The PDK used here is ASAP7 with modified .lib files: the timing, capacitance and power values were changed, while the .lef, .gds and wire RC files are unchanged. All results below are for the modified .lib, and differ from what the original PDK gives.

**config.mk**
```make
export PLATFORM = asap7
export DESIGN_NAME = fifo_sync_param_flat
export DESIGN_NICKNAME = d
export VERILOG_FILES = /design/src/rtl/fifo_sync_param_if.sv /design/src/rtl/fifo_sync_param.sv /design/src/flat_wrapper.sv
export SDC_FILE = /design/constraint.sdc
export NUM_CORES = 1
export LEC_CHECK = 0
export BC_NLDM_LIB_FILES = /design/modified/asap7sc7p5t_AO_RVT_FF_nldm_211120.lib /design/modified/asap7sc7p5t_INVBUF_RVT_FF_nldm_220122.lib /design/modified/asap7sc7p5t_OA_RVT_FF_nldm_211120.lib /design/modified/asap7sc7p5t_SIMPLE_RVT_FF_nldm_211120.lib /design/modified/asap7sc7p5t_SEQ_RVT_FF_nldm_220123.lib
export BUFFER_PORTS_ARGS = -buffer_cell BUFx2_ASAP7_75t_R
export CAP_MARGIN = 15
export CELL_PAD_IN_SITES_DETAIL_PLACEMENT = 0
export CELL_PAD_IN_SITES_GLOBAL_PLACEMENT = 1
export CORE_ASPECT_RATIO = 1.2
export CORE_UTILIZATION = 49
export CORNER = BC
export DETAILED_ROUTE_END_ITERATION = 10
export PLACE_DENSITY_LB_ADDON = 0.1
export SLEW_MARGIN = 20
export SYNTH_ARGS = -nofsm -noshare
export SYNTH_HDL_FRONTEND = slang
export SYNTH_SLANG_ARGS = --single-unit
```
**constraint.sdc**
```tcl
# times in ps, capacitances in fF
create_clock -name clk -period 240 [get_ports clk]
set_clock_uncertainty 5 [all_clocks]
set_input_delay 0 -clock clk [delete_from_list [all_inputs] [get_ports clk]]
set_output_delay 0 -clock clk [all_outputs]
set_load 2 [all_outputs]
```
**src/rtl/fifo_sync_param_if.sv**
```systemverilog
// fifo_sync_param_if: request/response bundle for fifo_sync_param
// master: drives wr_en, rd_en, d_in; observes data, count, flags and pulses
// slave : the FIFO side, drives d_out, data_count, status flags, ack/err pulses
interface fifo_sync_param_if #(
    parameter int WIDTH = 32,
    parameter int DEPTH = 8
);
    logic                     wr_en;
    logic                     rd_en;
    logic [WIDTH-1:0]         d_in;
    logic [WIDTH-1:0]         d_out;
    logic [$clog2(DEPTH):0]   data_count;
    logic                     full;
    logic                     empty;
    logic                     almost_full;
    logic                     almost_empty;
    logic                     wr_ack;
    logic                     wr_err;
    logic                     rd_ack;
    logic                     rd_err;
    modport master (
        output wr_en, rd_en, d_in,
        input  d_out, data_count, full, empty, almost_full, almost_empty,
               wr_ack, wr_err, rd_ack, rd_err
    );
    modport slave (
        input  wr_en, rd_en, d_in,
        output d_out, data_count, full, empty, almost_full, almost_empty,
               wr_ack, wr_err, rd_ack, rd_err
    );
endinterface

```
**src/rtl/fifo_sync_param.sv**
```systemverilog
// fifo_sync_param: single-clock FIFO with registered data, count, status flags and ack/err pulses
// clk, reset    : clock and synchronous active-high reset
// fifo (slave)  : wr_en/d_in write side, rd_en/d_out read side, data_count, full/empty,
//                 almost_full/almost_empty, wr_ack/wr_err/rd_ack/rd_err one-cycle pulses
module fifo_sync_param #(
    parameter int WIDTH    = 32,
    parameter int DEPTH    = 8,
    parameter int AF_LEVEL = DEPTH - 1,
    parameter int AE_LEVEL = 1
) (
    input logic                clk,
    input logic                reset,
    fifo_sync_param_if.slave   fifo
);
    localparam int AW    = $clog2(DEPTH);
    localparam int CNT_W = AW + 1;
    localparam logic [2:0] IDLE   = 3'd0;
    localparam logic [2:0] WRITE  = 3'd1;
    localparam logic [2:0] READ   = 3'd2;
    localparam logic [2:0] WR_RD  = 3'd3;
    localparam logic [2:0] WR_ERR = 3'd4;
    localparam logic [2:0] RD_ERR = 3'd5;
    logic [WIDTH-1:0] mem_q [DEPTH];
    logic [AW-1:0]    head_q, tail_q;
    logic [CNT_W-1:0] count_q, count_d;
    logic [WIDTH-1:0] d_out_q;
    logic [2:0]       state_q, state_d;
    logic             rd_err_wr_q;
    logic             full_q, empty_q, af_q, ae_q;
    logic             do_wr, do_rd, cnt_zero, cnt_full;
    always_comb begin
        cnt_zero = count_q == '0;
        cnt_full = count_q == CNT_W'(DEPTH);
        do_rd    = fifo.rd_en && !cnt_zero;
        // when full, a simultaneous read frees the slot the write lands in
        do_wr    = fifo.wr_en && (!cnt_full || fifo.rd_en);
        state_d  = (fifo.wr_en && fifo.rd_en) ? (cnt_zero ? RD_ERR : WR_RD) :
                   fifo.wr_en ? (cnt_full ? WR_ERR : WRITE) :
                   fifo.rd_en ? (cnt_zero ? RD_ERR : READ) : IDLE;
        count_d  = count_q + CNT_W'(do_wr) - CNT_W'(do_rd);
    end
    always_ff @(posedge clk) begin
        if (!reset && do_wr) mem_q[head_q] <= fifo.d_in;
    end
    always_ff @(posedge clk) begin
        if (reset) begin
            state_q     <= IDLE;
            rd_err_wr_q <= 1'b0;
            head_q      <= '0;
            tail_q      <= '0;
            count_q     <= '0;
            d_out_q     <= '0;
            full_q      <= 1'b0;
            empty_q     <= 1'b1;
            af_q        <= 1'b0;
            ae_q        <= 1'b1;
        end else begin
            state_q     <= state_d;
            // RD_ERR also covers write+read on empty, where the write is still accepted
            rd_err_wr_q <= state_d == RD_ERR && fifo.wr_en;
            if (do_wr) head_q <= head_q + AW'(1);
            if (do_rd) begin
                tail_q  <= tail_q + AW'(1);
                d_out_q <= mem_q[tail_q];
            end
            count_q     <= count_d;
            full_q      <= count_d == CNT_W'(DEPTH);
            empty_q     <= count_d == '0;
            af_q        <= count_d >= CNT_W'(AF_LEVEL);
            ae_q        <= count_d <= CNT_W'(AE_LEVEL);
        end
    end
    assign fifo.d_out        = d_out_q;
    assign fifo.data_count   = count_q;
    assign fifo.full         = full_q;
    assign fifo.empty        = empty_q;
    assign fifo.almost_full  = af_q;
    assign fifo.almost_empty = ae_q;
    assign fifo.wr_ack       = state_q == WRITE || state_q == WR_RD || rd_err_wr_q;
    assign fifo.wr_err       = state_q == WR_ERR;
    assign fifo.rd_ack       = state_q == READ || state_q == WR_RD;
    assign fifo.rd_err       = state_q == RD_ERR;
endmodule

```
**src/flat_wrapper.sv**
```systemverilog
// flat-port wrapper written by rule: the top's interface ports become plain ports
module fifo_sync_param_flat 
#(
    parameter int WIDTH    = 32,
    parameter int DEPTH    = 8,
    parameter int AF_LEVEL = DEPTH - 1,
    parameter int AE_LEVEL = 1
)
  (clk, reset, fifo_wr_en, fifo_rd_en, fifo_d_in, fifo_d_out, fifo_data_count, fifo_full, fifo_empty, fifo_almost_full, fifo_almost_empty, fifo_wr_ack, fifo_wr_err, fifo_rd_ack, fifo_rd_err);
  fifo_sync_param_if #(.WIDTH(WIDTH), .DEPTH(DEPTH)) fifo_i ();
  input logic clk;
  input logic reset;
  input wire logic [$bits(fifo_i.wr_en)-1:0] fifo_wr_en;
  input wire logic [$bits(fifo_i.rd_en)-1:0] fifo_rd_en;
  input wire logic [$bits(fifo_i.d_in)-1:0] fifo_d_in;
  output wire logic [$bits(fifo_i.d_out)-1:0] fifo_d_out;
  output wire logic [$bits(fifo_i.data_count)-1:0] fifo_data_count;
  output wire logic [$bits(fifo_i.full)-1:0] fifo_full;
  output wire logic [$bits(fifo_i.empty)-1:0] fifo_empty;
  output wire logic [$bits(fifo_i.almost_full)-1:0] fifo_almost_full;
  output wire logic [$bits(fifo_i.almost_empty)-1:0] fifo_almost_empty;
  output wire logic [$bits(fifo_i.wr_ack)-1:0] fifo_wr_ack;
  output wire logic [$bits(fifo_i.wr_err)-1:0] fifo_wr_err;
  output wire logic [$bits(fifo_i.rd_ack)-1:0] fifo_rd_ack;
  output wire logic [$bits(fifo_i.rd_err)-1:0] fifo_rd_err;
  assign fifo_i.wr_en = fifo_wr_en;
  assign fifo_i.rd_en = fifo_rd_en;
  assign fifo_i.d_in = fifo_d_in;
  assign fifo_d_out = fifo_i.d_out;
  assign fifo_data_count = fifo_i.data_count;
  assign fifo_full = fifo_i.full;
  assign fifo_empty = fifo_i.empty;
  assign fifo_almost_full = fifo_i.almost_full;
  assign fifo_almost_empty = fifo_i.almost_empty;
  assign fifo_wr_ack = fifo_i.wr_ack;
  assign fifo_wr_err = fifo_i.wr_err;
  assign fifo_rd_ack = fifo_i.rd_ack;
  assign fifo_rd_err = fifo_i.rd_err;
  fifo_sync_param #(.WIDTH(WIDTH), .DEPTH(DEPTH), .AF_LEVEL(AF_LEVEL), .AE_LEVEL(AE_LEVEL)) u_core (.clk(clk), .reset(reset), .fifo(fifo_i));
endmodule
```
**asap7_excerpts/config.mk**
```make
# From asap7/config.mk (excerpt)
# The design's config.mk overrides what is set with ?=.
export DONT_USE_CELLS          = *x1p*_ASAP7* *xp*_ASAP7*
export DONT_USE_CELLS          += SDF* ICG*
export IO_PLACER_H             ?= M4
export IO_PLACER_V             ?= M5
export PLACE_DENSITY ?= 0.60
export MIN_ROUTING_LAYER       ?= M2
export MIN_CLK_ROUTING_LAYER   ?= M4
export MAX_ROUTING_LAYER       ?= M7
```
**asap7_excerpts/tech.lef**
```lef
# From asap7/lef/asap7_tech_1x_201209.lef (excerpt)
LAYER M1
  TYPE ROUTING ;
  DIRECTION VERTICAL ;
  PITCH 0.036 ;
  WIDTH 0.018 ;
END M1
LAYER M2
  TYPE ROUTING ;
  DIRECTION HORIZONTAL ;
  WIDTH 0.018 ;
  PITCH 0.045 0.036 ;
END M2
LAYER M3
  TYPE ROUTING ;
  DIRECTION VERTICAL ;
  PITCH 0.036 ;
  WIDTH 0.018 ;
END M3
LAYER M4
  TYPE ROUTING ;
  DIRECTION HORIZONTAL ;
  PITCH 0.048 ;
  WIDTH 0.024 ;
END M4
LAYER M5
  TYPE ROUTING ;
  DIRECTION VERTICAL ;
  PITCH 0.048 ;
  WIDTH 0.024 ;
END M5
LAYER M6
  TYPE ROUTING ;
  DIRECTION HORIZONTAL ;
  PITCH 0.064 ;
  WIDTH 0.032 ;
END M6
LAYER M7
  TYPE ROUTING ;
  DIRECTION VERTICAL ;
  PITCH 0.064 ;
  WIDTH 0.032 ;
  TYPE ROUTING ;
  DIRECTION VERTICAL ;
END M7
# From asap7/lef/asap7sc7p5t_28_R_1x_220121a.lef (excerpt)
SITE asap7sc7p5t
  CLASS CORE ;
  SIZE 0.054 BY 0.270 ;
END asap7sc7p5t
```
**asap7_excerpts/setRC.tcl**
```tcl
# From asap7/setRC.tcl (excerpt)
# kohm/um and fF/um, for estimates until the routed wires are extracted.
set_layer_rc -layer M2 -resistance 4.62311E-02 -capacitance 1.84542E-01
set_layer_rc -layer M3 -resistance 3.63251E-02 -capacitance 1.53955E-01
set_layer_rc -layer M4 -resistance 2.03083E-02 -capacitance 1.89434E-01
set_layer_rc -layer M5 -resistance 1.93005E-02 -capacitance 1.71593E-01
set_layer_rc -layer M6 -resistance 1.18619E-02 -capacitance 1.76146E-01
set_layer_rc -layer M7 -resistance 1.25311E-02 -capacitance 1.47030E-01
set_wire_rc -signal -resistance 3.23151E-02 -capacitance 1.73323E-01
set_wire_rc -clock -resistance 5.13971E-02 -capacitance 1.44549E-01
```
**asap7_excerpts/modified/cells.lib**
```liberty
/* modified .lib: these are not the original PDK's values */
/* An excerpt, not the whole library; the values are the modified ones that the flow read. It holds,
   for a selection of cell families, the type with the most total area after synthesis of run 1.
   Some cells of the worst setup path after synthesis of run 1 are included. Some of that path's
   arcs have their delay table, with only the index points near the path's slews and loads. Where
   several tables fit an arc's edges, the slowest sets its delay; tables that set no delay on this
   path are left out. Further tables are examples, with their first few index points only. All files
   have the units and conditions of the first. Other cells, attributes and tables are omitted. */
/* /design/modified/asap7sc7p5t_AO_RVT_FF_nldm_211120.lib (modified) */
library (asap7sc7p5t_AO_RVT_FF_nldm_211120) {
  delay_model : table_lookup;
  capacitive_load_unit (1,ff);
  leakage_power_unit : "1pW";
  time_unit : "1ps";
  voltage_unit : "1V";
  nom_voltage : 0.77;
  lu_table_template (delay_template_7x7_x1) {
    variable_1 : input_net_transition;
    variable_2 : total_output_net_capacitance;
  }
  power_lut_template (power_template_7x7_x1) {
    variable_1 : input_transition_time;
    variable_2 : total_output_net_capacitance;
  }
  cell (AO21x1_ASAP7_75t_R) {
    area : 0.08748;
    leakage_power () {
      value : 38.5471;
    }
    pin (Y) {
      direction : output;
      function : "(A1 * A2) + (B)";
      timing () {
        related_pin : "A2";
        timing_sense : positive_unate;
        timing_type : combinational;
        cell_rise (delay_template_7x7_x1) {
          index_1 ("5, 10");
          index_2 ("0.72, 1.44");
          values ( \
            "9.78849, 11.5821", \
            "10.8807, 12.6718" \
          );
        }
      }
      internal_power () {
        related_pin : "B";
        when : "(!A1 * !A2)";
        rise_power (power_template_7x7_x1) {
          index_1 ("5, 10");
          index_2 ("0.72, 1.44, 2.88");
          values ( \
            "0.113352, 0.118685, 0.12331", \
            "0.10791, 0.112298, 0.117084" \
          );
        }
      }
    }
    pin (A1) {
      direction : input;
      capacitance : 0.79361;
    }
    pin (A2) {
      direction : input;
      capacitance : 0.811741;
    }
    pin (B) {
      direction : input;
      capacitance : 0.812113;
    }
  }
}
/* /design/modified/asap7sc7p5t_INVBUF_RVT_FF_nldm_220122.lib (modified) */
library (asap7sc7p5t_INVBUF_RVT_FF_nldm_211120) {
  lu_table_template (delay_template_7x7_x1) {
    variable_1 : input_net_transition;
    variable_2 : total_output_net_capacitance;
  }
  cell (BUFx2_ASAP7_75t_R) {
    area : 0.0729;
    leakage_power () {
      value : 35.6612;
    }
    pin (Y) {
      direction : output;
      function : "A";
      timing () {
        related_pin : "A";
        timing_sense : positive_unate;
        timing_type : combinational;
        cell_rise (delay_template_7x7_x1) {
          index_1 ("5, 10");
          index_2 ("1.44, 2.88");
          values ( \
            "8.72644, 10.2991", \
            "9.775, 11.3437" \
          );
        }
      }
    }
    pin (A) {
      direction : input;
      capacitance : 0.738614;
    }
  }
  cell (INVx1_ASAP7_75t_R) {
    area : 0.04374;
    leakage_power () {
      value : 16.9604;
    }
    pin (Y) {
      direction : output;
      function : "!A";
      timing () {
        related_pin : "A";
        timing_sense : negative_unate;
        timing_type : combinational;
        cell_rise (delay_template_7x7_x1) {
          index_1 ("10, 20, 40");
          index_2 ("2.88, 5.76");
          values ( \
            "9.0635, 14.5352", \
            "11.5735, 17.0481", \
            "15.4373, 22.0382" \
          );
        }
      }
    }
    pin (A) {
      direction : input;
      capacitance : 0.820459;
    }
  }
}
/* /design/modified/asap7sc7p5t_OA_RVT_FF_nldm_211120.lib (modified) */
library (asap7sc7p5t_OA_RVT_FF_nldm_211120) {
  lu_table_template (delay_template_7x7_x1) {
    variable_1 : input_net_transition;
    variable_2 : total_output_net_capacitance;
  }
  cell (OA211x2_ASAP7_75t_R) {
    area : 0.11664;
    leakage_power () {
      value : 52.7376;
    }
    pin (Y) {
      direction : output;
      function : "(A1 * B * C) + (A2 * B * C)";
    }
    pin (A1) {
      direction : input;
      capacitance : 0.654811;
    }
    pin (A2) {
      direction : input;
      capacitance : 0.690207;
    }
    pin (B) {
      direction : input;
      capacitance : 0.528791;
    }
    pin (C) {
      direction : input;
      capacitance : 0.541186;
    }
  }
  cell (OAI21x1_ASAP7_75t_R) {
    area : 0.11664;
    pin (Y) {
      direction : output;
      function : "(!A1 * !A2) + (!B)";
      timing () {
        related_pin : "A1";
        timing_sense : negative_unate;
        timing_type : combinational;
        cell_fall (delay_template_7x7_x1) {
          index_1 ("10, 20");
          index_2 ("2.88, 5.76");
          values ( \
            "9.53964, 14.4892", \
            "10.9912, 16.112" \
          );
        }
      }
    }
    pin (A1) {
      direction : input;
      capacitance : 1.49944;
    }
    pin (A2) {
      direction : input;
      capacitance : 1.30549;
    }
    pin (B) {
      direction : input;
      capacitance : 1.66846;
    }
  }
}
/* /design/modified/asap7sc7p5t_SIMPLE_RVT_FF_nldm_211120.lib (modified) */
library (asap7sc7p5t_SIMPLE_RVT_FF_nldm_250407) {
  lu_table_template (delay_template_7x7) {
    variable_1 : input_net_transition;
    variable_2 : total_output_net_capacitance;
  }
  power_lut_template (power_template_7x7) {
    variable_1 : input_transition_time;
    variable_2 : total_output_net_capacitance;
  }
  cell (AND2x2_ASAP7_75t_R) {
    area : 0.08748;
    cell_leakage_power : 57.5754;
    leakage_power () {
      value : 57.5754;
    }
    pin (Y) {
      direction : output;
      function : "(A * B)";
      timing () {
        related_pin : "B";
        timing_sense : positive_unate;
        timing_type : combinational;
        cell_rise (delay_template_7x7) {
          index_1 ("5, 10, 20, 40");
          index_2 ("1.44, 2.88, 5.76, 11.52");
          values ( \
            "11.06, 12.9686, 16.2504, 22.272", \
            "12.1656, 14.066, 17.3579, 23.3809", \
            "14.1922, 16.0916, 19.3992, 25.4136", \
            "16.872, 18.8098, 22.1557, 28.264" \
          );
        }
      }
    }
    pin (A) {
      direction : input;
      capacitance : 0.72953;
    }
    pin (B) {
      direction : input;
      capacitance : 0.744344;
    }
  }
  cell (FAx1_ASAP7_75t_R) {
    area : 0.20412;
    cell_leakage_power : 66.8978;
    leakage_power () {
      value : 66.8978;
    }
    pin (CON) {
      direction : output;
      function : "(!A * !B) + (!A * !CI) + (!B * !CI)";
      timing () {
        related_pin : "B";
        timing_sense : negative_unate;
        timing_type : combinational;
        when : "(!A * CI)";
        cell_rise (delay_template_7x7) {
          index_1 ("10, 20");
          index_2 ("0.72, 1.44");
          values ( \
            "10.9309, 13.5389", \
            "12.9075, 15.515" \
          );
        }
      }
    }
    pin (SN) {
      direction : output;
      function : "(A * B * !CI) + (A * !B * CI) + (!A * B * CI) + (!A * !B * !CI)";
    }
    pin (A) {
      direction : input;
      capacitance : 2.738;
    }
    pin (B) {
      direction : input;
      capacitance : 3.00425;
    }
    pin (CI) {
      direction : input;
      capacitance : 2.21273;
    }
  }
  cell (NAND2x1_ASAP7_75t_R) {
    area : 0.08748;
    cell_leakage_power : 40.8928;
    leakage_power () {
      value : 40.8928;
    }
    pin (Y) {
      direction : output;
      function : "(!A) + (!B)";
      timing () {
        related_pin : "A";
        timing_sense : negative_unate;
        timing_type : combinational;
        cell_rise (delay_template_7x7) {
          index_1 ("5, 10");
          index_2 ("0.72, 1.44");
          values ( \
            "7.44474, 9.36691", \
            "9.01822, 10.9519" \
          );
        }
      }
    }
    pin (A) {
      direction : input;
      capacitance : 1.14372;
    }
    pin (B) {
      direction : input;
      capacitance : 1.14538;
    }
  }
  cell (NOR2x1_ASAP7_75t_R) {
    area : 0.08748;
    cell_leakage_power : 38.5332;
    leakage_power () {
      value : 38.5332;
    }
    pin (Y) {
      direction : output;
      function : "(!A * !B)";
      timing () {
        related_pin : "A";
        timing_sense : negative_unate;
        timing_type : combinational;
        cell_rise (delay_template_7x7) {
          index_1 ("5, 10, 20");
          index_2 ("0.72, 1.44, 2.88");
          values ( \
            "6.58985, 8.42458, 12.0131", \
            "7.77353, 9.66682, 13.2732", \
            "9.29849, 11.5558, 15.5631" \
          );
        }
      }
      internal_power () {
        related_pin : "B";
        rise_power (power_template_7x7) {
          index_1 ("5, 10");
          index_2 ("0.72, 1.44");
          values ( \
            "0.512844, 0.524696", \
            "0.499667, 0.509495" \
          );
        }
      }
    }
    pin (A) {
      direction : input;
      capacitance : 1.00228;
    }
    pin (B) {
      direction : input;
      capacitance : 1.01585;
    }
  }
  cell (OR4x1_ASAP7_75t_R) {
    area : 0.10206;
    cell_leakage_power : 52.5834;
    leakage_power () {
      value : 52.5834;
    }
    pin (Y) {
      direction : output;
      function : "(A) + (B) + (C) + (D)";
      timing () {
        related_pin : "A";
        timing_sense : positive_unate;
        timing_type : combinational;
        cell_rise (delay_template_7x7) {
          index_1 ("5, 10");
          index_2 ("0.72, 1.44");
          values ( \
            "7.35044, 8.86811", \
            "8.40069, 9.92019" \
          );
        }
      }
    }
    pin (A) {
      direction : input;
      capacitance : 0.762039;
    }
    pin (B) {
      direction : input;
      capacitance : 0.711828;
    }
    pin (C) {
      direction : input;
      capacitance : 0.710307;
    }
    pin (D) {
      direction : input;
      capacitance : 0.731314;
    }
  }
  cell (XNOR2x2_ASAP7_75t_R) {
    area : 0.16038;
    cell_leakage_power : 72.5516;
    leakage_power () {
      value : 72.5516;
    }
    pin (Y) {
      direction : output;
      function : "(A * B) + (!A * !B)";
      timing () {
        related_pin : "B";
        timing_sense : non_unate;
        timing_type : combinational;
        cell_rise (delay_template_7x7) {
          index_1 ("5, 10, 20");
          index_2 ("1.44, 2.88, 5.76");
          values ( \
            "15.8187, 17.5917, 20.7601", \
            "16.9634, 18.731, 21.9032", \
            "19.0182, 20.7847, 23.9593" \
          );
        }
      }
    }
    pin (A) {
      direction : input;
      capacitance : 1.158;
    }
    pin (B) {
      direction : input;
      capacitance : 1.08534;
    }
  }
}
/* /design/modified/asap7sc7p5t_SEQ_RVT_FF_nldm_220123.lib (modified) */
library (asap7sc7p5t_SEQ_RVT_FF_nldm_220123) {
  lu_table_template (delay_template_7x7) {
    variable_1 : input_net_transition;
    variable_2 : total_output_net_capacitance;
  }
  power_lut_template (passive_power_template_7x1) {
    variable_1 : input_transition_time;
  }
  cell (DFFHQNx1_ASAP7_75t_R) {
    area : 0.2916;
    leakage_power () {
      value : 67.8141;
    }
    pin (QN) {
      direction : output;
      function : "IQN";
      timing () {
        related_pin : "CLK";
        timing_sense : non_unate;
        timing_type : rising_edge;
        cell_fall (delay_template_7x7) {
          index_1 ("5, 10");
          index_2 ("2.88, 5.76");
          values ( \
            "36.162, 43.8702", \
            "37.4926, 45.2" \
          );
        }
      }
    }
    pin (CLK) {
      direction : input;
      capacitance : 0.683833;
      internal_power () {
        when : "(!D * !QN)";
        fall_power (passive_power_template_7x1) {
          index_1 ("5, 10");
          values ( \
            "0.963518, 0.955741" \
          );
        }
      }
    }
    pin (D) {
      direction : input;
      capacitance : 0.813968;
    }
    ff (IQN,IQNN) {
      clocked_on : "CLK";
      next_state : "!D";
    }
  }
}
```
Results with the modified .lib:
Word-level counts from Yosys, hierarchy flattened
Memories as Yosys holds them, arrays and structs flattened. A register that Yosys moved wholly into a read port is not among the register bits.
Index checks and enable logic that the tools add are counted.
{ "totals": {"memories": 1, "output_inout_bits": 44, "input_bits": 36, "register_bits": 18, "ramBits": 256} }
{ "mem_list": {"columns": ["memory", "words", "width", "read_ports", "rd_clocked_by_memory_dff", "wr", "line_no", "text"], "rows": [
  ["u_core.mem_q", 8, 32, 1, 1, 1, "fifo_sync_param.sv:23", "logic [WIDTH-1:0] mem_q [DEPTH];"]
]} }
{ "op_classes": {"addsub": 4, "n_reduce_logical": 14, "eq_ne": 8, "order_cmp": 2, "mux": 8} }
{ "op_table": {"columns": ["cell", "count"], "rows": [
  ["3-bit two-way mux", 6],
  ["3-bit equality test (second input constant)", 3],
  ["4-bit equality test (second input constant)", 2],
  ["4-bit zero test", 2],
  ["3-bit by 1-bit adder with 3-bit output (second input constant)", 2],
  ["3-bit by 2-bit equality test with 1-bit output (second input constant)", 2],
  ["1-bit logical AND", 5],
  ["4-bit by 1-bit adder with 4-bit output", 1],
  ["4-bit by 3-bit >= comparator with 1-bit output (second input constant)", 1],
  ["4-bit by 1-bit less-or-equal comparator with 1-bit output (second input constant)", 1],
  ["1-bit logical OR", 4],
  ["4-bit by 1-bit subtractor with 4-bit output", 1],
  ["3-bit by 1-bit equality test with 1-bit output (second input constant)", 1],
  ["1-bit zero test", 3],
  ["1-bit two-way mux", 2]
]} }

Depth between registers and ports, before layout
Gate-level depths: netlist of run 1.
{ "logic_depth": {"word_depth": 7, "depth_mapped": 11, "mapped_depth_nobuf": 10} }

Worst setup path after synthesis of run 1
No wires, ideal clock.
{ "synth_timing": {"kind": "flip-flop to flip-flop", "from": "register u_core.count_q[3] (netlist: u_core.fifo.data_count[3])", "to": "register u_core.empty_q (netlist: u_core.fifo.empty)", "setup_slack_ps": 31.6, "required_time_ps": 221.9, "stages_incl_launch_ff": 11, "t_arrival_ps": 190.3, "period_less_slack_ps": 208.4, "n_path_buf": 0, "path_cell_list": "DFFHQNx1 INVx1 OA21x2 AND2x2 OAI21x1 FAx1 XNOR2x2 XNOR2x2 AND2x2 AND2x2 AO21x1"} }
{ "synth_via": {"elab_chain_len": 7, "elab_cells_between_ends": 10} }
{ "synth_lines": {"columns": ["item", "line_no", "text"], "rows": [
  ["from (decl)", "fifo_sync_param.sv:25", "logic [CNT_W-1:0] count_q, count_d;"],
  ["from (signal assigned)", "fifo_sync_param.sv:66", "count_q <= count_d;"],
  ["4-bit equality test", "fifo_sync_param.sv:33", "cnt_full = count_q == CNT_W'(DEPTH);"],
  ["1-bit zero test", "fifo_sync_param.sv:36", "do_wr = fifo.wr_en && (!cnt_full || fifo.rd_en);"],
  ["1-bit logical OR", "fifo_sync_param.sv:36", null],
  ["1-bit logical AND", "fifo_sync_param.sv:36", null],
  ["4-bit by 1-bit adder with 4-bit output", "fifo_sync_param.sv:40", "count_d = count_q + CNT_W'(do_wr) - CNT_W'(do_rd);"],
  ["4-bit by 1-bit subtractor with 4-bit output (*)", "fifo_sync_param.sv:40", null],
  ["4-bit zero test (*)", "fifo_sync_param.sv:68", "empty_q <= count_d == '0;"],
  ["to (signal assigned)", "fifo_sync_param.sv:54", "empty_q <= 1'b1;"],
  ["to (signal assigned)", "fifo_sync_param.sv:68", null],
  ["to (decl)", "fifo_sync_param.sv:29", "logic full_q, empty_q, af_q, ae_q;"]
]} }
Every way passes the cells marked *; elsewhere a longest branch is shown, timed or not.
A chain may end at the register's enable or synchronous reset.

Final worst setup path of run 1
{ "layout_timing": {"from": "register u_core.count_q[2] (netlist: u_core.fifo.data_count[2])", "to": "memory u_core.mem_q[3][25]"} }
{ "layout_via": {"elab_chain_len": 7} }
{ "layout_lines": {"columns": ["item", "line_no", "text"], "rows": [
  ["4-bit equality test", "fifo_sync_param.sv:33", null],
  ["1-bit zero test", "fifo_sync_param.sv:36", null],
  ["1-bit logical OR", "fifo_sync_param.sv:36", null],
  ["1-bit logical AND", "fifo_sync_param.sv:36", null],
  ["1-bit logical AND", "fifo_sync_param.sv:43", "if (!reset && do_wr) mem_q[head_q] <= fifo.d_in;"],
  ["1-bit two-way mux", "fifo_sync_param.sv:43", null],
  ["1-bit two-way mux (not written as such)", "fifo_sync_param.sv:43", null],
  ["to (decl)", "fifo_sync_param.sv:23", null]
]} }
No other way between the ends.

The excerpt's cells in the synthesized netlist of run 1
{ "synth_cells_by_type": {"columns": ["cell", "count", "area_um2"], "rows": [
  ["DFFHQNx1", 306, 89.230],
  ["NOR2x1", 267, 23.357],
  ["AO21x1", 179, 15.659],
  ["OA211x2", 129, 15.047],
  ["NAND2x1", 130, 11.372],
  ["INVx1", 176, 7.698],
  ["BUFx2", 77, 5.613],
  ["OR4x1", 34, 3.470],
  ["AND2x2", 14, 1.225],
  ["XNOR2x2", 7, 1.123],
  ["OAI21x1", 4, 0.467],
  ["FAx1", 1, 0.204],
  ["types not in the excerpt (16)", 178, 20.266],
  ["total", 1502, 194.730]
]} }

Worst setup path after synthesis of run 1, arc by arc
No wires, ideal clock.
{ "synth_launch": {"kind": "flip-flop to flip-flop", "launch_clk_at_ps": 0.0} }
{ "synth_arcs": {"columns": ["cell", "arc", "edge_in_out", "in_slew_ps", "load_fF", "cell_delay_ps"], "rows": [
  ["DFFHQNx1", "CLK to QN", "rise to fall", 0.0, 5.14, 40.9],
  ["INVx1", "A to Y", "fall to rise", 30.7, 5.08, 18.3],
  ["OA21x2", "A1 to Y", "rise to rise", 25.7, 2.57, 19.8],
  ["AND2x2", "B to Y", "rise to rise", 10.5, 3.71, 15.1],
  ["OAI21x1", "A1 to Y", "rise to fall", 11.4, 3.00, 10.0],
  ["FAx1", "B to CON", "fall to rise", 15.6, 1.09, 13.4],
  ["XNOR2x2", "B to Y", "rise to fall", 19.8, 0.98, 20.9],
  ["XNOR2x2", "B to Y", "fall to rise", 5.8, 3.27, 18.2],
  ["AND2x2", "B to Y", "rise to rise", 11.1, 1.89, 13.0],
  ["AND2x2", "B to Y", "rise to rise", 7.4, 0.81, 10.8],
  ["AO21x1", "A2 to Y", "rise to rise", 5.3, 0.81, 10.1]
]} }
{ "synth_capture": {"t_arrival_ps": 190.3, "required_time_ps": 221.9, "setup_slack_ps": 31.6} }

Results with the modified .lib:
==> flow_metrics.env, run 1 <==
export IMPL_status="complete, but fails checks"
export IMPL_violated_checks="negative hold slack"
export IMPL_synth_compound_area_share_pct=23.1
export IMPL_r2r_start="u_core.fifo.data_count[2]$_SDFF_PP0_"
export IMPL_synth_simple_area_share_pct=21.6
export IMPL_height_of_the_chip_microns=23.8
export IMPL_crit_chain="NAND3x2, OA21x2, BUFx3, AND4x2, BUFx24, NOR2x1, AO21x1, BUFx2"
export IMPL_switching_share_pct=29.4
export IMPL_syn_mean_instance_area_sq_um=0.130
export IMPL_totalPowerFinal_mw=8.53
export IMPL_timing_reg2reg_setup_slack_ps=25
export IMPL_drt_iter0_markers=288
export IMPL_layout_cells_most_common="DFFHQNx1_ASAP7_75t_R"
export IMPL_final_period_utilization_pct=89.8
export IMPL_synthesis_nets=1539
export IMPL_synthDistinctLibCells=28
export IMPL_port_buffer_count=79
export IMPL_cp_end_kind="flop"
export IMPL_arithmetic_cell_share_of_the_synthesized_area_counting_full_adders_half_adders_and_majority_gates_pct=0.105
export IMPL_register_area_share_after_synthesis_pct=45.8
export IMPL_crit_path_max_incr_delay_ps=40
export IMPL_tns_ps=0
export IMPL_detailedRoute_firstPassIterationCount=4
export IMPL_critPathLaunch="u_core.fifo.data_count[2]$_SDFF_PP0_"
export IMPL_grt_first_pass_wirelength_microns=5910
export IMPL_largest_family_of_logic_cells_by_synthesized_area="compound AO/OA/AOI/OAI gates"
export IMPL_dp_slack_ps=30.1
export IMPL_final_antenna_net_count=0
export IMPL_die_area_sq_um=481
export IMPL_grt_setup_unrepaired="no"
export IMPL_critPathMaxFanout=36
export IMPL_route_detailed_wl_per_inst_microns=1.95
export IMPL_clock_path_buffers=3
export IMPL_max_cap_violations=0
export IMPL_most_common_layout_cells="DFFHQNx1_ASAP7_75t_R, BUFx2_ASAP7_75t_R, NOR2x1_ASAP7_75t_R"
export IMPL_min_delay_path_class="in -> reg"
export IMPL_seqPwrFrac_pct=51.5
export IMPL_worst_setup_hold_path_clk_slew_ps=19
export IMPL_report_final_hold_viol_count=1
export IMPL_placeableCoreArea_sq_um=392
export IMPL_dpl_instance_area_sq_um=201
export IMPL_worstHoldStart="fifo_d_in[11]"
export IMPL_clock_tree_from_tritoncts="done"
export IMPL_internal_power_mw=6.03
export IMPL_power_frac_clock_pct=16.9
export IMPL_clock_sinks=306
export IMPL_htree_levels=1
export IMPL_timing_critical_path_from_type="flop"
export IMPL_switchingPower_mw=2.51
export IMPL_grt_max_degree=63
export IMPL_leakagePower_nw=75.5
export IMPL_power_density_relative_to_cell_area_nw_per_um2=38200
export IMPL_comb_power_share_pct=31.6
export IMPL_rows=80
export IMPL_globalRouteOverflowTotal=0
export IMPL_timing_critical_path_slowest_stage_cell="DFFHQNx1_ASAP7_75t_R"
export IMPL_syn_inst=1502
export IMPL_max_slew_margin_vs_limit_pct=63.8
export IMPL_floorplan_initialDensity_pct=49.7
export IMPL_drt_wl_total_microns=3720
export IMPL_maxSlewViolCount=0
export IMPL_fp_dieW_microns=20.2
export IMPL_num_vias=13000
export IMPL_antennaDiodeCount=0
export IMPL_routed_via_density=6.81
export IMPL_synthesized_flop_and_latch_total=306
export IMPL_grt_pass1_vias=12000
export IMPL_cts_buffers=16
export IMPL_final_area_sq_um=223
export IMPL_num_nets_final=1777
export IMPL_floorplan_io_pins=80
export IMPL_layout_stage_area_growth_over_the_synthesis_result_pct=14.7
export IMPL_worstMarginPinSlew_ps=116
export IMPL_root_buffer="BUFx8_ASAP7_75t_R"
export IMPL_fmax_mhz=4640
export IMPL_worstSetupPathType="reg -> reg"
export IMPL_gr_usage_all_layers_pct=9.33
export IMPL_detail_route_drc_violations=0
export IMPL_max_vdd_ir_drop_mv=11.0
export IMPL_clk_latency_ps=50
export IMPL_postLayoutSetupSlackWorst_ps=24.5
export IMPL_dp_hpwl_microns=2190
export IMPL_hold_slack_ps=-0.148
export IMPL_drive_above_1_share_pct=34.5
export IMPL_synthXorXnorAreaFrac_pct=0.741
export IMPL_syn_cell_area_sq_um=195
export IMPL_report_final_setup_viol=0
export IMPL_required_ps=276
export IMPL_synth_warnings=1
export IMPL_critPathArrivalTime_ps=251
export IMPL_min_period_ps=215
export IMPL_cts_setup_buffers=0
export IMPL_gp_congestion=0.536
## registers in the layout, indices dropped and copies added, names as in the netlist
name                      count
u_core.fifo.almost_full       1
u_core.fifo.almost_empty      1
u_core.state_q                3
u_core.head_q                 3
u_core.fifo.d_out            32
u_core.rd_err_wr_q            1
u_core.fifo.data_count        4
u_core.mem_q                256
u_core.fifo.full              1
u_core.tail_q                 3
u_core.fifo.empty             1
## routing by layer
layer / GRT usage [%] / routed length [microns] / vias up
M1: - / - / 5400
M2: 22.6 / 1650 / 7156
M3: 19.4 / 1790 / 385
M4: 1.68 / 212 / 52
M5: 1.58 / 69 / 0
M6: 0 / 0 / 0
M7: 0 / 0 / -
## metrics by stage
step | instances | hold WS, ps | util, %
detailed placement | 1671 | 10.3 | 51.4
CTS | 1909 | 0.314 | 57.0
finish | 1909 | -0.148 | 57.0
floorplan | 1502 | -2.51 | -
global placement | 1671 | 10.3 | 51.4
global route | 1909 | 0.997 | 57.0
## worst max-delay path: cells and delay by family (launching register included)
kind | cells | cell delay, ps
compound gates | 2 | 38
buf+inv | 3 | 44
flops | 1 | 40
simple gates | 3 | 65
## path summary, 6_finish.rpt
kind,endpoint,cells past startpoint
worst min register to register,u_core.fifo.d_out[6]$_SDFFE_PP0P_,2
worst max-delay path,u_core.mem_q[3][25]$_DFFE_PP_,8
worst min-delay path,u_core.mem_q[3][11]$_DFFE_PP_,7
worst max register to register,u_core.mem_q[3][25]$_DFFE_PP_,8
## logic make-up (layout without fill, tap and decap cells)
logic type | Yosys count | count (layout)
buf+inv | 285 | 532
simple gates | 464 | 464
xor+xnor | 9 | 9
compound gates | 437 | 437
flops | 306 | 306
fa+ha+maj | 1 | 1
## power groups by stage
stage,Sequential (mW),Clock [mW],Combinational [mW]
2_1_floorplan,4.45,0,2.30
3_3_place_gp,4.49,0,2.56
3_5_place_dp,4.49,0,2.57
4_1_cts,4.41,1.46,2.70
5_1_grt,4.43,1.51,2.83
6_report,4.40,1.44,2.69
## synthesized netlist by cell type, drive strengths merged
| library cell | n | area share [%] |
|---|---|---|
| NOR2 | 267 | 12 |
| FA | 1 | 0.10 |
| OR4 | 34 | 1.8 |
| NAND3 | 1 | 0.15 |
| XNOR2 | 7 | 0.58 |
| INV | 176 | 4.0 |
| XOR2 | 2 | 0.16 |
| NOR3 | 1 | 0.082 |
| OR3 | 1 | 0.045 |
| OA211 | 129 | 7.7 |
| AND2 | 14 | 0.63 |
| OAI22 | 1 | 0.075 |
| DFFHQN | 306 | 46 |
| AND3 | 8 | 0.36 |
| NAND2 | 130 | 5.8 |
| OA21 | 5 | 0.26 |
| BUF | 109 | 4.7 |
| AND5 | 3 | 0.45 |
| AO22 | 32 | 2.2 |
| AO32 | 1 | 0.060 |
| AO21 | 263 | 12 |
| AOI22 | 2 | 0.15 |
| OR2 | 1 | 0.045 |
| AND4 | 4 | 0.21 |
| OAI21 | 4 | 0.24 |
## repair_timing
item,in CTS,in global routing
gates resized for setup,0,0
endpoints found under the hold margin,273,0
hold buffers,211,0
## layout make-up
type	instances	area (sq um)
multi-input cells	911	88.7
well taps	160	4.67
flip-flops and latches	306	89.3
clock inverters	6	0.758
fillers	2092	169
inverters	176	7.70
repair buffers	329	26.5
clock buffers	21	5.72
(Power assumes the default switching activity.)
==> inputs of run 2 (changes only) <==
--- a/config.mk
+++ b/config.mk
@@ -10,7 +10,7 @@
 export CAP_MARGIN = 15
 export CELL_PAD_IN_SITES_DETAIL_PLACEMENT = 0
 export CELL_PAD_IN_SITES_GLOBAL_PLACEMENT = 1
-export CORE_ASPECT_RATIO = 1.2
+export CORE_ASPECT_RATIO = 0.9
 export CORE_UTILIZATION = 49
 export CORNER = BC
 export DETAILED_ROUTE_END_ITERATION = 10
Results with the modified .lib:
==> flow_metrics.env, run 2 (same netlist as run 1, synthesis figures left out) <==
export IMPL_largest_register_ffs=256
export IMPL_report_final_setup_viol=0
export IMPL_report_final_hold_viol_count=0
export IMPL_layout_stage_area_growth_over_the_synthesis_result_pct=17.4
export IMPL_cts_buffers=35
export IMPL_critPathArrivalTime_ps=265
export IMPL_leakagePower_nw=76.6
export IMPL_final_period_utilization_pct=93.0
export IMPL_gr_usage_all_layers_pct=9.83
export IMPL_maxSlewViolCount=0
export IMPL_fill_cells=2178
export IMPL_worstMarginPinSlew_ps=158
export IMPL_routed_via_density=6.83
export IMPL_power_density_relative_to_cell_area_nw_per_um2=38000
export IMPL_max_vdd_ir_drop_mv=9.69
export IMPL_grt_pass1_vias=12500
export IMPL_postLayoutSetupSlackWorst_ps=16.8
export IMPL_drive_above_1_share_pct=38.0
export IMPL_globalRouteOverflowTotal=0
export IMPL_dp_hpwl_microns=2170
export IMPL_cp_end_kind="flop"
export IMPL_dpl_instance_area_sq_um=200
export IMPL_rows=69
export IMPL_root_buffer="BUFx4_ASAP7_75t_R"
export IMPL_layout_area_seq_sq_um=89.3
export IMPL_hold_slack_ps=3.51
export IMPL_critPathMaxFanout=54
export IMPL_fmax_mhz=4480
export IMPL_port_buffer_count=79
export IMPL_min_period_ps=223
export IMPL_required_ps=281
export IMPL_dp_slack_ps=29.9
export IMPL_die_area_sq_um=481
export IMPL_grt_setup_unrepaired="no"
export IMPL_worst_setup_hold_path_clk_slew_ps=9
export IMPL_detailedRoute_firstPassIterationCount=4
export IMPL_floorplan_io_pins=80
export IMPL_max_slew_margin_vs_limit_pct=50.6
export IMPL_status="finished clean"
export IMPL_drt_wl_total_microns=3880
export IMPL_gp_congestion=0.532
export IMPL_totalPowerFinal_mw=8.68
export IMPL_place_detailed_instances=1645
export IMPL_worstSetupPathType="reg -> reg"
export IMPL_clock_tree_from_tritoncts="done"
export IMPL_layout_cells_most_common="BUFx2_ASAP7_75t_R"
export IMPL_placeableCoreArea_sq_um=390
export IMPL_final_antenna_net_count=0
export IMPL_final_area_sq_um=229
export IMPL_final_core_utilization_pct=58.6
export IMPL_tns_ps=0
export IMPL_max_cap_violations=0
export IMPL_timing_critical_path_from_type="flop"
export IMPL_grt_first_pass_wirelength_microns=6200
export IMPL_num_vias=13600
export IMPL_height_of_the_chip_microns=20.9
export IMPL_multiInputGateArea_sq_um=88.7
export IMPL_clock_sinks=306
export IMPL_htree_levels=2
export IMPL_clk_latency_ps=51
export IMPL_min_delay_path_class="in -> reg"
export IMPL_route_detailed_wl_per_inst_microns=1.96
export IMPL_floorplan_initialDensity_pct=49.9
export IMPL_most_common_layout_cells="BUFx2_ASAP7_75t_R, DFFHQNx1_ASAP7_75t_R, NOR2x1_ASAP7_75t_R"
export IMPL_largest_register="u_core.mem_q"
export IMPL_drt_iter0_markers=268
export IMPL_fp_dieW_microns=23.0
export IMPL_detail_route_drc_violations=0
export IMPL_layout_cells_non_filler=1985
export IMPL_clock_path_buffers=3
export IMPL_grt_max_degree=99
export IMPL_antennaDiodeCount=0
export IMPL_num_nets_final=1858
==> run 2: cell count changes in the layout (fill, tap and decap cells not counted), sizes merged <==
cell     change
INV          -1
BUF        +100
CKINVDC      -1
==> run 2: final cells by class <==
type	count	share of cell area (%)
well taps	138	1.76
inverters	176	3.37
multi-input cells	911	38.8
flip-flops and latches	306	39.1
clock inverters	4	0.128
repair buffers	391	13.4
clock buffers	59	3.52
==> run 2: worst max-delay path, cell delays in order, from the launching register on <==
cell                  delay, ps
DFFHQNx1_ASAP7_75t_R         40
NAND3x2_ASAP7_75t_R          21
OA21x2_ASAP7_75t_R           20
BUFx3_ASAP7_75t_R            16
AND4x1_ASAP7_75t_R           27
BUFx24_ASAP7_75t_R           16
NOR2x1_ASAP7_75t_R           15
AO21x1_ASAP7_75t_R           15
BUFx2_ASAP7_75t_R             9
==> run 2: layer usage <==
| layer | GRT usage (%) | up-vias | wire (microns) |
|---|---|---|---|
| M5 | 1.78 | 0 | 85 |
| M3 | 18.8 | 519 | 1750 |
| M6 | 0 | 0 | 0 |
| M1 | - | 5579 | - |
| M4 | 2.39 | 96 | 255 |
| M7 | 0 | - | 0 |
| M2 | 25.0 | 7358 | 1800 |
==> run 2: where the power goes <==
part | switching [mW] | total [mW] | internal, mW | leakage (nW)
logic | 1.22 | 2.72 | 1.49 | 54.0
clock network | 0.855 | 1.55 | 0.699 | 2.80
registers | 0.442 | 4.41 | 3.97 | 19.7
==> run 2: path summary, 6_finish.rpt <==
path                                              from  slack (ps)  cells after the start                                 to
setup / recovery  u_core.fifo.data_count[2]$_SDFF_PP0_          17                      8       u_core.mem_q[5][4]$_DFFE_PP_
hold / removal                            fifo_d_in[7]           4                      8       u_core.mem_q[3][7]$_DFFE_PP_
setup reg to reg  u_core.fifo.data_count[2]$_SDFF_PP0_          17                      8       u_core.mem_q[5][4]$_DFFE_PP_
hold reg to reg      u_core.fifo.d_out[6]$_SDFFE_PP0P_          32                      2  u_core.fifo.d_out[6]$_SDFFE_PP0P_
==> run 2: timing repair <==
action	CTS	global route
hold endpoints to repair	274	0
hold buffers	277	0
resized for setup	0	0
setup buffers	0	0
==> inputs of run 3 (changes only) <==
--- a/config.mk
+++ b/config.mk
@@ -11,9 +11,11 @@
 export CELL_PAD_IN_SITES_DETAIL_PLACEMENT = 0
 export CELL_PAD_IN_SITES_GLOBAL_PLACEMENT = 1
 export CORE_ASPECT_RATIO = 0.9
-export CORE_UTILIZATION = 49
+export CORE_UTILIZATION = 35
 export CORNER = BC
+export CTS_CLUSTER_SIZE = 20
 export DETAILED_ROUTE_END_ITERATION = 10
+export HOLD_SLACK_MARGIN = 12.0
 export PLACE_DENSITY_LB_ADDON = 0.1
 export SLEW_MARGIN = 20
 export SYNTH_ARGS = -nofsm -noshare
Results with the modified .lib:
==> flow_metrics.env, run 3 (same netlist as run 1, synthesis figures left out) <==
export IMPL_status="finished clean"
export IMPL_route_detailed_wl_per_inst_microns=2.09
export IMPL_dpl_instance_area_sq_um=201
export IMPL_post_cts_resize_count=0
export IMPL_dp_hpwl_microns=2380
export IMPL_power_density_relative_to_cell_area_nw_per_um2=37500
export IMPL_num_nets_final=1884
export IMPL_min_delay_path_class="in -> reg"
export IMPL_totalPowerFinal_mw=8.63
export IMPL_critical_path_top_delay_family="simple AND/OR/NAND/NOR gates"
export IMPL_detail_route_drc_violations=0
export IMPL_r2r_start="u_core.fifo.data_count[2]$_SDFF_PP0_"
export IMPL_layout_cells_non_filler=2016
export IMPL_root_buffer="BUFx8_ASAP7_75t_R"
export IMPL_grt_max_degree=51
export IMPL_tns_ps=0
export IMPL_clock_path_buffers=3
export IMPL_min_period_ps=219
export IMPL_place_detailed_instances=1676
export IMPL_drt_wl_total_microns=4210
export IMPL_max_cap_violations=0
export IMPL_clock_tree_from_tritoncts="done"
export IMPL_cts_setup_buffers=0
export IMPL_routed_via_density=6.63
export IMPL_layout_cells_most_common="BUFx2_ASAP7_75t_R"
export IMPL_timing_critical_path_from_type="flop"
export IMPL_worstSetupPathType="reg -> reg"
export IMPL_most_common_layout_cells="BUFx2_ASAP7_75t_R, DFFHQNx1_ASAP7_75t_R, NOR2x1_ASAP7_75t_R"
export IMPL_htree_levels=1
export IMPL_grtUsagem3_pct=15.2
export IMPL_gr_usage_all_layers_pct=7.73
export IMPL_floorplan_initialDensity_pct=35.5
export IMPL_grt_setup_unrepaired="no"
export IMPL_grt_first_pass_wirelength_microns=6580
export IMPL_drive_above_1_share_pct=38.4
export IMPL_routed_m4_length_microns=182
export IMPL_placeableCoreArea_sq_um=549
export IMPL_layout_stage_area_growth_over_the_synthesis_result_pct=18.2
export IMPL_die_area_sq_um=655
export IMPL_gp_congestion=0.525
export IMPL_critPathMaxFanout=19
export IMPL_post_cts_hold_buffer_count=314
export IMPL_wl_m3_microns=1920
export IMPL_height_of_the_chip_microns=24.4
export IMPL_critPathArrivalTime_ps=253
export IMPL_report_final_setup_viol=0
export IMPL_max_slew_margin_vs_limit_pct=67.3
export IMPL_required_ps=275
export IMPL_critPathLaunch="u_core.fifo.data_count[2]$_SDFF_PP0_"
export IMPL_m2_length_microns=2020
export IMPL_critPathBufInv=3
export IMPL_crit_path_max_incr_delay_ps=40
export IMPL_report_final_hold_viol_count=0
export IMPL_largest_register="u_core.mem_q"
export IMPL_leakagePower_nw=77.4
export IMPL_final_area_sq_um=230
export IMPL_detailedRoute_firstPassIterationCount=4
export IMPL_globalRouteOverflowTotal=0
export IMPL_clk_latency_ps=48
export IMPL_cts_buffers=19
export IMPL_port_buffer_count=79
export IMPL_floorplan_io_pins=80
export IMPL_final_antenna_net_count=0
export IMPL_worstMarginPinSlew_ps=105
export IMPL_worst_setup_hold_path_clk_slew_ps=16
export IMPL_clock_sinks=306
export IMPL_antennaDiodeCount=0
export IMPL_cp_end_kind="flop"
export IMPL_hold_slack_ps=14.2
export IMPL_maxSlewViolCount=0
export IMPL_num_vias=13400
export IMPL_gr_usage_m2_pct=19.7
export IMPL_largest_register_ffs=256
export IMPL_crit_chain="NAND3x2, OA21x2, BUFx3, AND3x2, BUFx6f, NOR2x1, AO21x1, BUFx2"
export IMPL_rows=82
export IMPL_max_vdd_ir_drop_mv=9.77
export IMPL_worstHoldStart="fifo_d_in[7]"
export IMPL_grt_busiest_layer="M2"
export IMPL_globalRoutem4Util_pct=1.48
export IMPL_timing_critical_path_slowest_stage_cell="AND3x2_ASAP7_75t_R"
export IMPL_fp_dieW_microns=26.9
export IMPL_fmax_mhz=4570
export IMPL_final_period_utilization_pct=91.1
export IMPL_drt_iter0_markers=257
export IMPL_grt_pass1_vias=12600
==> run 3: final timing paths <==
kind / to / slack (ps) / cells past startpoint
worst max-delay path: u_core.mem_q[7][15]$_DFFE_PP_ / 21 / 8
worst min-delay path: u_core.mem_q[7][7]$_DFFE_PP_ / 14 / 9
worst max register to register: u_core.mem_q[7][15]$_DFFE_PP_ / 21 / 8
worst min register to register: u_core.fifo.d_out[6]$_SDFFE_PP0P_ / 32 / 2
==> run 3: area by class of cell <==
cell class	count	area, sq um
fillers	2838	319
flip-flops and latches	306	89.3
multi-input cells	911	88.8
repair buffers	433	33.2
inverters	176	7.70
clock buffers	25	6.09
well taps	164	4.78
clock inverters	1	0.379
==> run 3: stage by stage <==
step                      worst slack [ps]  utilization, %
after floorplan                       31.6               -
after global placement                30.4            36.6
after detailed placement              29.6            36.6
after CTS                             27.7            41.9
after global routing                  15.7            41.9
final                                 21.4            41.9
==> run 3: worst reg2reg max path, stage by stage (launching register included) <==
cell and delay, ps:
DFFHQNx1_ASAP7_75t_R 40, NAND3x2_ASAP7_75t_R 22, OA21x2_ASAP7_75t_R 20, BUFx3_ASAP7_75t_R 16
AND3x2_ASAP7_75t_R 43, BUFx6f_ASAP7_75t_R 20, NOR2x1_ASAP7_75t_R 22, AO21x1_ASAP7_75t_R 13
BUFx2_ASAP7_75t_R 9
==> run 3: power by group <==
group / leakage [nW] / total, mW / switching (mW) / internal, mW
combinational: 55.1 / 2.77 / 1.24 / 1.53
sequential: 19.7 / 4.41 / 0.443 / 3.96
clock: 2.54 / 1.46 / 0.852 / 0.604
==> run 3: metal layers <==
| metal | share of wire [%] | vias up |
|---|---|---|
| M4 | 4.3 | 73 |
| M6 | 0 | 0 |
| M3 | 46 | 328 |
| M7 | 0 | - |
| M1 | - | 5610 |
| M2 | 48 | 7346 |
| M5 | 2.2 | 0 |
